--- config.mk ---
export PLATFORM = asap7
export DESIGN_NAME = traffic_controller_actuated
export DESIGN_NICKNAME = d
export VERILOG_FILES = /design/src/rtl/traffic_controller_actuated.sv
export SDC_FILE = /design/constraint.sdc
export NUM_CORES = 1
export LEC_CHECK = 0
export BUFFER_PORTS_ARGS = -buffer_cell BUFx4_ASAP7_75t_R
export CORE_AREA = 1 1 8.8 6
export CORNER = BC
export CTS_BUF_LIST = BUFx8_ASAP7_75t_R
export CTS_CLUSTER_DIAMETER = 25
export CTS_CLUSTER_SIZE = 16
export DETAILED_ROUTE_END_ITERATION = 12
export DIE_AREA = 0 0 9.8 7
export PLACE_DENSITY = 0.77
export SETUP_SLACK_MARGIN = 5.0
export SYNTH_ARGS = -nofsm -noshare
export SYNTH_HDL_FRONTEND = slang
export SYNTH_SLANG_ARGS = --single-unit
--- constraint.sdc ---
# times in ps, capacitances in fF
create_clock -name i_clk -period 438 [get_ports i_clk]
set_input_delay 21.9 -clock i_clk [delete_from_list [all_inputs] [get_ports i_clk]]
set_output_delay 21.9 -clock i_clk [all_outputs]
set_load 10 [all_outputs]
--- src/rtl/traffic_controller_actuated.sv ---
// Vehicle-actuated controller for a two-road junction.
// A prescaled tick timer and the light FSM live in one block.
// NS is the rest road. EW is served on a car or on a latched pedestrian request.
// Minimum and maximum green, yellow and all-red clearance are counted in ticks.
// Lamps and walk are registered and decoded from the next state.
module traffic_controller_actuated #(
   parameter int TICK_DIV  = 4,
   parameter int CNT_W     = 8,
   parameter int GREEN_MIN = 4,
   parameter int GREEN_MAX = 10,
   parameter int YELLOW_T  = 2,
   parameter int ALLRED_T  = 1
) (
   input  logic       i_clk,
   input  logic       i_reset,
   input  logic       i_carNS,
   input  logic       i_carEW,
   input  logic       i_ped,
   output logic [2:0] o_NSlights,
   output logic [2:0] o_EWlights,
   output logic       o_walk,
   output logic [2:0] o_state
);

   typedef enum logic [2:0] {
      NS_GREEN  = 3'd0,
      NS_YELLOW = 3'd1,
      ALLRED_A  = 3'd2,
      EW_GREEN  = 3'd3,
      EW_YELLOW = 3'd4,
      ALLRED_B  = 3'd5
   } state_t;

   localparam int PRE_W = (TICK_DIV > 1) ? $clog2(TICK_DIV) : 1;
   localparam logic [2:0] LAMP_RED = 3'b100;
   localparam logic [2:0] LAMP_YEL = 3'b010;
   localparam logic [2:0] LAMP_GRN = 3'b001;

   // The state register is a raw 3-bit code so that codes 6 and 7 can exist and be recovered from.
   logic [2:0]       state;
   state_t           next_state;
   logic [PRE_W-1:0] presc;
   logic [CNT_W-1:0] cnt;
   logic [CNT_W-1:0] cnt_eff;
   logic [1:0]       sync_ns;
   logic [1:0]       sync_ew;
   logic [1:0]       sync_ped;
   logic             ped_prev;
   logic             ped_latch;
   logic             car_ns;
   logic             car_ew;
   logic             ped;
   logic             ped_rise;
   logic             tick;
   logic             min_done;
   logic             at_max;
   logic             ew_demand;
   logic             state_chg;
   logic             enter_ew;
   logic             walk_next;
   logic [2:0]       ns_next;
   logic [2:0]       ew_next;

   assign car_ns    = sync_ns[1];
   assign car_ew    = sync_ew[1];
   assign ped       = sync_ped[1];
   assign ped_rise  = ped & ~ped_prev;
   assign tick      = (presc == PRE_W'(TICK_DIV - 1));
   // The count as it will be after this edge, so that a tick and new demand act on the same edge.
   assign cnt_eff   = (tick && (cnt != CNT_W'(GREEN_MAX))) ? cnt + CNT_W'(1) : cnt;
   assign min_done  = (cnt_eff >= CNT_W'(GREEN_MIN));
   assign at_max    = (cnt_eff == CNT_W'(GREEN_MAX));
   assign ew_demand = car_ew | ped_latch;
   assign state_chg = (next_state != state);
   assign enter_ew  = (next_state == EW_GREEN) && (state != EW_GREEN);
   assign o_state   = state;

   // Two-flop synchronisers for the asynchronous sensors and button, plus the ped edge history.
   always_ff @(posedge i_clk or posedge i_reset) begin
      if (i_reset) begin
         sync_ns  <= '0;
         sync_ew  <= '0;
         sync_ped <= '0;
         ped_prev <= 1'b0;
      end else begin
         sync_ns  <= {sync_ns[0], i_carNS};
         sync_ew  <= {sync_ew[0], i_carEW};
         sync_ped <= {sync_ped[0], i_ped};
         ped_prev <= ped;
      end
   end

   // Next-state selection: greens give way on cross demand, and amber/all-red phases run on timers.
   always_comb begin
      next_state = NS_GREEN;
      case (state)
         NS_GREEN:  next_state = (min_done && ew_demand && (!car_ns || at_max)) ? NS_YELLOW : NS_GREEN;
         NS_YELLOW: next_state = (cnt_eff >= CNT_W'(YELLOW_T)) ? ALLRED_A : NS_YELLOW;
         ALLRED_A:  next_state = (cnt_eff >= CNT_W'(ALLRED_T)) ? EW_GREEN : ALLRED_A;
         EW_GREEN:  next_state = (min_done && ((car_ns && (!car_ew || at_max)) ||
                                               (!car_ns && !car_ew && !ped_latch))) ? EW_YELLOW : EW_GREEN;
         EW_YELLOW: next_state = (cnt_eff >= CNT_W'(YELLOW_T)) ? ALLRED_B : EW_YELLOW;
         ALLRED_B:  next_state = (cnt_eff >= CNT_W'(ALLRED_T)) ? NS_GREEN : ALLRED_B;
         default:   next_state = NS_GREEN;
      endcase
   end

   // Lamp decode of the next state; every non-green road shows red.
   always_comb begin
      ns_next = LAMP_RED;
      ew_next = LAMP_RED;
      case (next_state)
         NS_GREEN:  ns_next = LAMP_GRN;
         NS_YELLOW: ns_next = LAMP_YEL;
         EW_GREEN:  ew_next = LAMP_GRN;
         EW_YELLOW: ew_next = LAMP_YEL;
         default:   ns_next = LAMP_RED;
      endcase
   end

   // Walk lights on EW entry if a request was latched, and holds only through the minimum green.
   assign walk_next = (next_state == EW_GREEN) &&
                      (enter_ew ? ped_latch : (o_walk && (cnt_eff < CNT_W'(GREEN_MIN))));

   // State, timer, pedestrian latch and registered outputs.
   always_ff @(posedge i_clk or posedge i_reset) begin
      if (i_reset) begin
         state      <= NS_GREEN;
         presc      <= '0;
         cnt        <= '0;
         ped_latch  <= 1'b0;
         o_NSlights <= LAMP_GRN;
         o_EWlights <= LAMP_RED;
         o_walk     <= 1'b0;
      end else begin
         state <= next_state;
         if (state_chg) begin
            presc <= '0;
            cnt   <= '0;
         end else begin
            presc <= tick ? '0 : presc + PRE_W'(1);
            cnt   <= cnt_eff;
         end
         // Clearing on EW entry takes priority over a coincident new press.
         if (enter_ew)
            ped_latch <= 1'b0;
         else if (ped_rise)
            ped_latch <= 1'b1;
         o_NSlights <= ns_next;
         o_EWlights <= ew_next;
         o_walk     <= walk_next;
      end
   end

endmodule

# == Word-level counts from Yosys, hierarchy flattened ==
# Cells that the tools add are included.
# Widths: inputs -> output; s select.
# word_totals
ff_bits,28
out_inout_bits,10
# op_classes
n_addsub,2
n_lt_le_gt_ge,4
eq_ne,13
n_mux,16
bitwise,3
reduce_logical,19
# op_table
op,count
$pmux 3 s6,1
$mux 8,2
$pmux 3 s2,2
$logic_and 1x1->1,10
$eq 3x2->1 const B,3
$eq 3x3->1 const B,3
$add 8x1->8 const B,1
$eq 8x4->1 const B,1
$ge 8x1->1 const B,1
$ge 8x2->1 const B,1
$ge 8x3->1 const B,1
$lt 8x3->1 const B,1
$ne 8x4->1 const B,1
$eq 3x1->1 const B,2
$logic_not 3->1,2
$mux 1,6
$mux 2,3
$mux 3,2
$logic_not 1->1,3
$logic_or 1x1->1,3
$ne 3x2->1 const B,1
$ne 3x3->1,1
$add 2x1->2 const B,1
$eq 2x2->1 const B,1
4 further kinds,4

# == Longest topological paths before layout ==
# Gate-level depths: netlist of the first run.
# logic_depth
ltp_word,14
ltp_mapped,12
mapped_depth_nobuf,9

# == Least setup slack after synthesis of the first run ==
# No wires, ideal clock.
# synth_path
path_kind,reg2reg
start,reg presc[0]
end,reg cnt[5]
setup_time_ps,5.9
arrival_time_ps,311.9
t_required_ps,432.1
slack_ps,120.1
stages_incl_launch_ff,12
path_buffers,3
path_cell_list,DFFASRHQNx1 -> OR4x1 -> BUFx3 -> OR4x1 -> AO222x2 -> BUFx6f -> OR3x1 -> AND3x1 -> OR4x2 -> AO21x1 -> BUFx6f -> OA211x2
# synth_between
elab_chain_len,12
# synth_rtl
item,line,source
start: declaration,42,logic [PRE_W-1:0] presc;
start signal: assignment,141,presc <= tick ? '0 : presc + PRE_W'(1);
$eq 2x2->1 *,68,assign tick = (presc == PRE_W'(TICK_DIV - 1));
$logic_and 1x1->1 *,70,assign cnt_eff = (tick && (cnt != CNT_W'(GREEN_MAX))) ? cnt + CNT_W'(1) : cnt;
$mux 8 *,70,
"parallel branches: the longest is 6 deep, another holds $ge 8x3->1",--,
$pmux 3 s6 *,96,case (state)
named net next_state[0],41,state_t next_state;
$ne 3x3->1 *,74,assign state_chg = (next_state != state);
$mux 8 *,137,if (state_chg) begin
end signal: assignment,142,cnt <= cnt_eff;
end: declaration,43,logic [CNT_W-1:0] cnt;
# Mark *: on every way through the listed nets, which the timed path passes.
# A chain may end at the register's enable or synchronous reset.

# == Worst setup path after layout of the first run ==
# layout_path
start,reg cnt[0]
end,reg cnt[5]
# layout_between
elab_chain_len,12
# layout_rtl
item,line
"parallel branches: the longest is 2 deep, another holds $add 8x1->8",--
$mux 8 *,70
"parallel branches: the longest is 6 deep, another holds $ge 8x3->1",--
$pmux 3 s6 *,96
named net next_state[0],41
$ne 3x3->1 *,74
$mux 8 *,137
# Marks and branches as above.

==> reports/qor.yml, run 1 <==
timing:
  finalHoldViolations: 0
  worst_slew_pin_slew_ps: 171.7
  fin_skew_ps: 2.520
  setup_tns_ps: 0
  rsz0062_at_grt: "no"
  max-slew-margin-rel_pct: 46.34
  fin_crit_ps: 349.8
  fin_hold_ws_ps: 0.5819
  fin_crit_sh_pct: 79.86
  clock.fmax_mhz: 2859
  setup_viol: 0
  finalMaxSlewViolations: 0
synth:
  yosys_warnings: 1
  netlist.area_leader.share_pct: 50.87
  synthAdderAreaFrac_pct: 0
  synth_top_area_cell: "DFFASRHQNx1"
  yosys-top-cells-count: "DFFASRHQNx1 (28), INVx1 (18), AND3x1 (11), NAND2x1 (11), AND2x2 (7)"
  ys_seq_elements: 28
  synth-compound-area-share_pct: 13.42
  synth-simple-area-share_pct: 25.86
  synth.distinct_cells: 30
  seq_area_frac_synth_pct: 50.87
  async_flop_share_pct: 100.0
  synth_xor_area_share_pct: 2.306
  synth_comb_area_leader: "simple AND/OR/NAND/NOR gates"
  synth_ff_type: "DFFASRHQNx1"
  yosysMostFrequentCell: "DFFASRHQNx1"
  synth_area_sq_um: 20.86
  synth_top_cells_by_area: "DFFASRHQNx1 (51%), AND3x1 (4.6%), NAND2x1 (4.6%)"
  syn_area_per_cell_sq_um: 0.1523
  syn_inst: 137
run:
  drv_cap: 0
place:
  gp_congestion: 0.5113
  dpl.cell_count: 208
  dpl_cell_area_sq_um: 23.84
  dp_hpwl_microns: 262
  io_buffers: 14
grt:
  grt_max_degree: 29
  grt_pass1_vias: 1261
  grt_use_total_pct: 6.672
  overflow: 0
  grt_pass1_wl_microns: 597
setup_path:
  worst-path-max-fanout: 10
  rrSetupSlack_ps: 88
  end_kind: "flop"
  critPathLaunchType: "flop"
  reg2reg_from: "cnt[0]"
  crit_arrival_ps: 381
  ff2ff_path_depth: 9
  required_ps: 469
  reg2reg_to: "cnt[5]"
  critPathKind: "reg2reg"
clock_tree:
  numCtsBuffers: 3
  hold_buffers: 3
  ctsResizeCount: 0
  cts_setup_buffers: 0
  path_clk_slew_ps: 15
  cts_tree: "done"
  clock-root-buffer: "BUFx8"
  clockBufferDepth: 2
  htree_levels: 1
  cts.sink_count: 28
  worstSkewPairLatency_ps: 36
power_and_ir_drop:
  p_comb_share_pct: 47.9
  power.density_mw_per_mm2: 14660
  vdd_drop_max_mv: 3.372
  totalPowerFinal_uw: 363.0
  switching_share_pct: 41.57
  power.switching_uw: 150.9
  internal_power_uw: 212.1
  seqPwrFrac_pct: 32.8
  leakagePower_uw: 0.01192
  pwr-share-clk_pct: 19.3
min_path:
  min_to: "sync_ns[0]"
  hold_depth: 2
  min_from: "i_carNS"
  min_path_type: "in2reg"
final_layout:
  stdcell_count: 215
  n_antenna_cell: 0
  fill_cells: 171
  area_growth_syn_to_layout_pct: 18.66
  final_nets: 185
  drive_above_1_share_pct: 24.58
  fin_area_sq_um: 24.76
die:
  ioPinCount: 15
  dieArea_sq_um: 68.60
  start_util_pct: 55.59
  die-width_microns: 9.800
  core_sq_um: 37.53
  rows: 18
  die_h_microns: 7
detailed_routing:
  drt_first_pass_iters: 4
  drc_errors: 0
  ant_nets: 0
  wirelength_microns: 346
  viasPerCell: 6.363
  first_iter_violations: 12
  post_drt_wl_per_cell_microns: 1.609
  num_vias: 1368
run_status:
  status: "finished clean"
==> placed cells by master (no fill, tap or decap) <==
master	synthesis	final
AND2x2	7	7
AND3x1	11	11
AND4x1	1	1
AND5x1	4	4
AO21x1	6	6
AO222x2	1	1
AO31x2	2	2
AOI21x1	5	5
AOI22x1	1	1
BUFx2	1	3
BUFx4	0	14
BUFx8	0	4
DFFASRHQNx1	28	28
INVx1	18	18
INVx2	1	1
NAND2x1	11	11
NAND3x1	2	2
NOR2x1	4	4
OA211x2	1	1
OA21x2	2	2
OAI21x1	5	5
OR2x2	4	4
OR3x1	6	6
OR3x2	1	1
OR4x1	4	4
OR4x2	1	1
OR5x1	1	1
TIEHIx1	1	28
XNOR2x2	1	1
XOR2x2	2	2
==> sequential cells by signal, summed over array words and instances, names as in the netlist <==
name	flops
cnt	8
o_EWlights	3
o_NSlights	3
o_state	3
o_walk	1
ped_latch	1
ped_prev	1
presc	2
sync_ew	2
sync_ns	2
sync_ped	2
==> stage by stage <==
| stage | utilization [%] | setup slack, ps |
|---|---|---|
| 2_1_floorplan | - | 120.1 |
| 3_3_place_gp | 63.52 | 102.6 |
| 3_5_place_dp | 63.52 | 94.97 |
| 4_1_cts | 65.97 | 90.16 |
| 5_1_grt | 65.97 | 80.93 |
| 6_report | 65.97 | 88.22 |
==> power groups by stage <==
stage	Sequential [uW]	Clock [uW]	Combinational [uW]
2_1_floorplan	119	0	152
6_report	119	70.2	174
4_1_cts	119	70.7	173
5_1_grt	121	73.1	179
3_5_place_dp	121	0	172
3_3_place_gp	120	0	171
==> how the worst max path moves through the flow <==
stage | depth (start not counted) | slack (ps) | from | to
3_5_place_dp | 9 | 95 | cnt[0] | cnt[5]
2_1_floorplan | 11 | 120 | presc[0] | cnt[5]
6_report | 9 | 88 | cnt[0] | cnt[5]
4_1_cts | 9 | 90 | cnt[0] | cnt[5]
5_1_grt | 9 | 81 | cnt[0] | cnt[5]
3_3_place_gp | 9 | 103 | presc[0] | cnt[5]
==> cell families (layout without fill, tap and decap cells) <==
kind of cell,count (synthesis),count (layout)
simple gates,57,57
flops,28,28
buf+inv,25,40
compound gates,23,23
xor+xnor,3,3
other cells,1,28
==> routing by layer <==
metal	up-vias	routed length [microns]	GRT usage (%)
M1	517	-	-
M2	748	129	14.65
M3	90	175	13.83
M4	13	33	2.450
M5	0	8	1.646
M6	0	0	0
M7	-	0	0
==> critical path, cell delays in order (launching register included) <==
cell         delay, ps
DFFASRHQNx1         57
OR4x1               52
OR4x1               40
AO222x2             43
AND5x1              24
AOI21x1             13
INVx2                7
OR4x2               35
AO21x1              33
OA211x2             36
==> layout make-up <==
cell class / count / area [sq um] / area share [%]
Inverter: 19 / 0.8456 / 3.416
Tap cell: 36 / 1.050 / 4.240
Clock buffer: 4 / 0.6998 / 2.827
Multi-Input combinational cell: 83 / 8.675 / 35.04
Timing Repair Buffer: 17 / 1.648 / 6.655
Sequential cell: 28 / 10.61 / 42.87
Tie cell: 28 / 1.225 / 4.947
Power figures use the tool's default switching activity.
==> run 2: changes to the inputs <==
--- a/config.mk
+++ b/config.mk
@@ -6,14 +6,14 @@
 export NUM_CORES = 1
 export LEC_CHECK = 0
 export BUFFER_PORTS_ARGS = -buffer_cell BUFx4_ASAP7_75t_R
-export CORE_AREA = 1 1 8.8 6
+export CORE_AREA = 1 1 9.1 6.1
 export CORNER = BC
 export CTS_BUF_LIST = BUFx8_ASAP7_75t_R
 export CTS_CLUSTER_DIAMETER = 25
 export CTS_CLUSTER_SIZE = 16
 export DETAILED_ROUTE_END_ITERATION = 12
-export DIE_AREA = 0 0 9.8 7
-export PLACE_DENSITY = 0.77
+export DIE_AREA = 0 0 10.1 7.1
+export PLACE_DENSITY = 0.76
 export SETUP_SLACK_MARGIN = 5.0
 export SYNTH_ARGS = -nofsm -noshare
 export SYNTH_HDL_FRONTEND = slang
==> constraint.sdc (replaced) <==
# times in ps, capacitances in fF
create_clock -name i_clk -period 307 [get_ports i_clk]
set_input_delay 15.35 -clock i_clk [delete_from_list [all_inputs] [get_ports i_clk]]
set_output_delay 15.35 -clock i_clk [all_outputs]
set_load 10 [all_outputs]
==> run 2 against run 1 <==
Compared with the run above:
- final area up 6.5%
- combinational power up 57%
- sequential power up 38%
- count of clock-buffer cells in the layout down 1
- sequential cell count unchanged
- cell count up 9.3%
- largest cell class unchanged
- highest routed layer unchanged
==> reports/qor.yml, run 2 (synthesis gave the netlist of run 1 again) <==
detailed_routing:
  drt_first_pass_iters: 2  # -2
  drc_errors: 0  # unchanged
  first_iter_violations: 14  # +2
  m2_length_microns: 135  # +4.7%
  post_drt_wl_per_cell_microns: 1.583  # -1.6%
  num_vias: 1466  # +7.2%
  ant_nets: 0  # unchanged
  wl_m3_microns: 189  # +8.0%
  m4WireLength_microns: 40  # +21%
  wirelength_microns: 372  # +7.5%
  viasPerCell: 6.238  # -2.0%
  maxUsedRoutingLayer: "M5"
setup_path:
  required_ps: 337  # -132 ps
  worst-path-max-fanout: 10  # unchanged
  critPathKind: "reg2reg"
  max_stage_delay_ps: 47  # -10 ps
  crit_path_top_delay_cell: "DFFASRHQNx1"
  end_kind: "flop"
  critPathLaunchType: "flop"
  crit_path_cell_trace: "OR5x1, OR3x2, AO222x2, AND5x1, AOI21x1, INVx2, OR4x2, AO21x2, OA211x2"
  rrSetupSlack_ps: 14  # -75 ps
  crit_arrival_ps: 324  # -57 ps
timing:
  fin_crit_sh_pct: 95.53  # +16 points
  max-slew-margin-rel_pct: 79.68  # +33 points
  finalMaxSlewViolations: 0  # unchanged
  finalHoldViolations: 0  # unchanged
  worst_slew_pin_slew_ps: 65.03  # -106.7 ps
  rsz0062_at_grt: "no"
  fin_hold_ws_ps: 6.275  # +5.693 ps
  fin_crit_ps: 293.3  # -56.49 ps
  setup_viol: 0  # unchanged
  clock.fmax_mhz: 3410  # +19%
  fin_skew_ps: 2.714  # +0.1939 ps
die:
  die_h_microns: 7.100  # +1.4%
  die-width_microns: 10.10  # +3.1%
  ioPinCount: 15  # unchanged
  core_sq_um: 39.10  # +4.2%
  dieArea_sq_um: 71.71  # +4.5%
  rows: 18  # unchanged
  start_util_pct: 53.36  # -2.2 points
grt:
  grt_pass1_wl_microns: 627  # +5.0%
  grt_pass1_vias: 1381  # +9.5%
  grt_use_total_pct: 6.804  # +0.13 points
  overflow: 0  # unchanged
  grt_max_degree: 21  # -28%
final_layout:
  area_growth_syn_to_layout_pct: 26.41
  utilization_pct: 67.45  # +1.5 points
  regMostFlops: "cnt"
  layout_common_cells: "DFFASRHQNx1 (28), TIEHIx1 (28), INVx1 (18)"
  fill_cells: 191  # +12%
  drive_above_1_share_pct: 32.66  # +8.1 points
  seq_area_sq_um: 10.61  # unchanged
  final_nets: 206  # +11%
  largest_register_ffs: 8  # unchanged
  multi_input_area_sq_um: 8.690  # +0.17%
  stdcell_count: 235  # +9.3%
  n_antenna_cell: 0  # unchanged
  fin_area_sq_um: 26.38  # +6.5%
power_and_ir_drop:
  switching_share_pct: 41.71  # +0.14 points
  totalPowerFinal_uw: 521.8  # +44%
  pwr-share-clk_pct: 16.0  # -3.3 points
  internal_power_uw: 304.2  # +43%
  leakagePower_uw: 0.01423  # +19%
  vdd_drop_max_mv: 5.176  # +54%
  seqPwrFrac_pct: 31.5  # -1.3 points
  power.density_mw_per_mm2: 19790  # +35%
  p_comb_share_pct: 52.6  # +4.7 points
  power.switching_uw: 217.7  # +44%
clock_tree:
  cts.sink_count: 28  # unchanged
  cts_tree: "done"
  worstSkewPairLatency_ps: 36  # about the same
  clockBufferDepth: 2  # unchanged
  path_clk_slew_ps: 16  # about the same
  htree_levels: 1  # unchanged
  numCtsBuffers: 3  # unchanged
  clock-root-buffer: "BUFx8"
run:
  drv_cap: 0  # unchanged
place:
  dpl_cell_area_sq_um: 25.24  # +5.9%
  dpl.cell_count: 224  # +7.7%
  io_buffers: 14  # unchanged
  gp_congestion: 0.5430  # +6.2%
  dp_hpwl_microns: 300.5  # +15%
run_status:
  status: "finished clean"
min_path:
  min_path_type: "in2reg"
[run 2: path summary, 6_finish.rpt]
kind,from,to,cells after the start
setup / recovery,cnt[1],cnt[5],9
hold / removal,i_ped,sync_ped[0],3
setup reg to reg,cnt[1],cnt[5],9
hold reg to reg,sync_ped[0],sync_ped[1],1
max in group asynchronous,i_reset,cnt[3],4
min in group asynchronous,i_reset,o_state[0],3
[run 2: area by class of cell]
type,count,area share (%)
sequential,28,40.24
inverter,19,3.206
clock buffer,3,1.990
tap,36,3.980
multi-input combinational,83,32.95
timing repair buffer,38,12.99
tie,28,4.643
[run 2: routing by layer]
metal	track usage (%)	vias up
M2	15.42	791
M1	-	558
M4	2.428	10
M6	0	0
M3	14.20	107
M5	1.101	0
M7	0	-
[run 2: through the flow]
stage	TNS [ps]	setup WS (ps)
after floorplan	-18.01	-6.983
after global placement	0	8.195
after detailed placement	0	0.4192
after CTS	0	5.716
after global routing	0	7.144
final	0	13.72
[run 2: critical path, delay by kind of cell (launching register included)]
kind,cells,cell delay (ps)
compound gates,4,108
buf+inv,1,7
flops,1,47
simple gates,4,123
[run 2: what timing repair did]
item | in CTS | in global routing
hold buffers | 7 | 0
endpoints found under the setup margin | 9 | 9
endpoints found under the hold margin | 9 | 0
resized for setup | 0 | 1
setup buffers | 1 | 0
[run 2: power by group through the flow]
stage / Clock [uW] / Combinational, uW / Sequential, uW
2_1_floorplan: 0 / 216 / 169
4_1_cts: 84.2 / 273 / 164
3_3_place_gp: 0 / 267 / 166
3_5_place_dp: 0 / 270 / 167
6_report: 83.3 / 274 / 164
5_1_grt: 87.7 / 283 / 166
==> run 3: changes to the inputs <==
--- a/config.mk
+++ b/config.mk
@@ -6,13 +6,15 @@
 export NUM_CORES = 1
 export LEC_CHECK = 0
 export BUFFER_PORTS_ARGS = -buffer_cell BUFx4_ASAP7_75t_R
-export CORE_AREA = 1 1 9.1 6.1
+export CELL_PAD_IN_SITES_DETAIL_PLACEMENT = 0
+export CELL_PAD_IN_SITES_GLOBAL_PLACEMENT = 1
+export CORE_AREA = 1 1 9.9 6.6
 export CORNER = BC
-export CTS_BUF_LIST = BUFx8_ASAP7_75t_R
+export CTS_BUF_LIST = BUFx4_ASAP7_75t_R
 export CTS_CLUSTER_DIAMETER = 25
 export CTS_CLUSTER_SIZE = 16
 export DETAILED_ROUTE_END_ITERATION = 12
-export DIE_AREA = 0 0 10.1 7.1
+export DIE_AREA = 0 0 10.9 7.6
 export PLACE_DENSITY = 0.76
 export SETUP_SLACK_MARGIN = 5.0
 export SYNTH_ARGS = -nofsm -noshare
==> run 3 against run 2 <==
Compared with the run above:
- fmax down 0.78%
- clock power shrank 22%
- sequential power is essentially flat
- first-iteration DRC count unchanged
- global-route usage is 1.3 points lower
- sequential cell count did not move
- hold slack worse by 5.2 ps
- non-clock buffer count shrank 2
- register-to-register slack got worse by 2 ps
- total power shrank 4.3%
- critical path type unchanged
- critical endpoint unchanged
- largest power group unchanged
==> reports/qor.yml, run 3 (synthesis gave the netlist of run 1 again) <==
run_status:
  status: "finished clean"
clock_tree:
  cts.sink_count: 28  # unchanged
  clockBufferDepth: 2  # unchanged
  numCtsBuffers: 3  # unchanged
  worstSkewPairLatency_ps: 41  # +5 ps
  clock-root-buffer: "BUFx4"
  htree_levels: 1  # unchanged
  path_clk_slew_ps: 21  # +6 ps
  cts_tree: "done"
grt:
  grt_max_degree: 29  # +38%
  grt_pass1_vias: 1334  # -3.4%
  overflow: 0  # unchanged
  grt_use_total_pct: 5.548  # -1.3 points
  grt_pass1_wl_microns: 605  # -3.5%
detailed_routing:
  ant_nets: 0  # unchanged
  wirelength_microns: 345  # -7.3%
  viasPerCell: 5.849  # -6.2%
  num_vias: 1392  # -5.0%
  drc_errors: 0  # unchanged
  drt_first_pass_iters: 3  # +1
  first_iter_violations: 14  # unchanged
  post_drt_wl_per_cell_microns: 1.450  # -8.4%
timing:
  fin_hold_ws_ps: 1.104  # -5.171 ps
  finalHoldViolations: 0  # unchanged
  setup_viol: 0  # unchanged
  fin_crit_ps: 295.6  # +2.296 ps
  clock.fmax_mhz: 3383  # -0.78%
  worst_slew_pin_slew_ps: 63.77  # -1.260 ps
  setup_tns_ps: 0  # unchanged
  fin_skew_ps: 2.763  # +0.04870 ps
  fin_crit_sh_pct: 96.28  # +0.75 points
  finalMaxSlewViolations: 0  # unchanged
  max-slew-margin-rel_pct: 80.07  # +0.39 points
  rsz0062_at_grt: "no"
die:
  core_sq_um: 47.82  # +22%
  dieArea_sq_um: 82.84  # +16%
  ioPinCount: 15  # unchanged
  rows: 20  # +2
  die_h_microns: 7.600  # +7.0%
  die-width_microns: 10.90  # +7.9%
  start_util_pct: 43.63  # -9.7 points
setup_path:
  crit_buf_inv: 0  # -1
  crit_path_top_delay_cell: "DFFASRHQNx1"
  crit_path_cell_trace: "OR5x1, OR3x2, AO222x2, OR3x1, AND3x1, OR4x2, AO21x2, OA211x2"
  critPathKind: "reg2reg"
  end_kind: "flop"
  required_ps: 346  # +9 ps
  critPathLaunchType: "flop"
  worst-path-max-fanout: 10  # unchanged
  max_stage_delay_ps: 51  # +4 ps
  critical-path-top-delay-family: "simple AND/OR/NAND/NOR gates"
  crit_arrival_ps: 335  # +11 ps
final_layout:
  fill_cells: 264  # +38%
  layout_common_cells: "DFFASRHQNx1 (28), TIEHIx1 (28), INVx1 (18)"
  drive_above_1_share_pct: 32.32  # -0.34 points
  area_growth_syn_to_layout_pct: 25.23
  seq_area_sq_um: 10.61  # unchanged
  final_nets: 204  # -0.97%
  n_antenna_cell: 0  # unchanged
  largest_register_ffs: 8  # unchanged
  regMostFlops: "cnt"
  multi_input_area_sq_um: 8.690  # unchanged
power_and_ir_drop:
  leakagePower_uw: 0.01350  # -5.2%
  power.density_mw_per_mm2: 19120  # -3.3%
  vdd_drop_max_mv: 5.185  # +0.17%
min_path:
  min_path_type: "in2async"
place:
  dp_hpwl_microns: 272.6  # -9.3%
  io_buffers: 14  # unchanged
  gp_congestion: 0.5233  # -3.6%
run:
  drv_cap: 0  # unchanged
## run 3: changes by cell type in the layout (fill, tap and decap cells not counted), sizes merged
cell | previous run | this run
BUF | 41 | 39
INV | 19 | 20
## run 3: path summary, 6_finish.rpt
check                      cells after the start        from  slack [ps]            end
min in group i_clk                             4     i_carEW          12     sync_ew[0]
hold / removal                                 3     i_reset           1     o_state[0]
setup reg to reg                               8      cnt[2]          11         cnt[5]
max in group asynchronous                      3     i_reset         275  o_EWlights[2]
hold reg to reg                                1  sync_ew[0]          31     sync_ew[1]
setup / recovery                               8      cnt[2]          11         cnt[5]
## run 3: final cells by class
class | count | share of cell area (%)
Timing Repair Buffer | 36 | 12.33
Clock buffer | 3 | 1.172
Sequential cell | 28 | 40.62
Tap cell | 40 | 4.464
Tie cell | 28 | 4.687
Clock inverter | 1 | 0.2232
Inverter | 19 | 3.237
Multi-Input combinational cell | 83 | 33.26
## run 3: layer usage
layer	vias up	routed length, microns	GRT usage (%)
M1	555	-	-
M2	767	146	13.23
M3	60	167	10.80
M4	10	25	2.056
M5	0	5	1.038
M6	0	0	0
M7	-	0	0
## run 3: through the flow
| stage | worst slack (ps) | power, uW | util [%] | cells | area (sq um) |
|---|---|---|---|---|---|
| final | 11.42 | 499.6 | 54.63 | 238 | 26.13 |
| after CTS | 11.61 | 502.1 | 54.63 | 238 | 26.13 |
| after detailed placement | 4.133 | 434.5 | 52.47 | 225 | 25.09 |
| after global placement | 7.206 | 433.5 | 52.47 | 225 | 25.09 |
| after global routing | 5.250 | 517.1 | 54.63 | 238 | 26.13 |
| after floorplan | -6.983 | 385.5 | - | 164 | 22.05 |
## run 3: worst reg2reg max path, delay by kind of cell (launching register included)
kind | cells | stage delay (ps)
AND/OR/NAND/NOR | 5 | 151
flip-flops | 1 | 51
AO/OA/AOI/OAI | 3 | 92
## run 3: power by group
part	internal, uW	total (uW)	leakage (uW)	switching (uW)
combinational	117	272	0.0102	155
sequential	142	163	0.00307	21.2
clock	24.8	65.0	0.000261	40.2
## run 3: timing repair
item                       in CTS  in global routing
hold endpoints to repair        3                  0
setup endpoints to repair       1                  1
setup buffers                   0                  0
cloned                          0                  0
hold buffers                    9                  0
resized for setup               1                  0
pin swaps                       0                  1
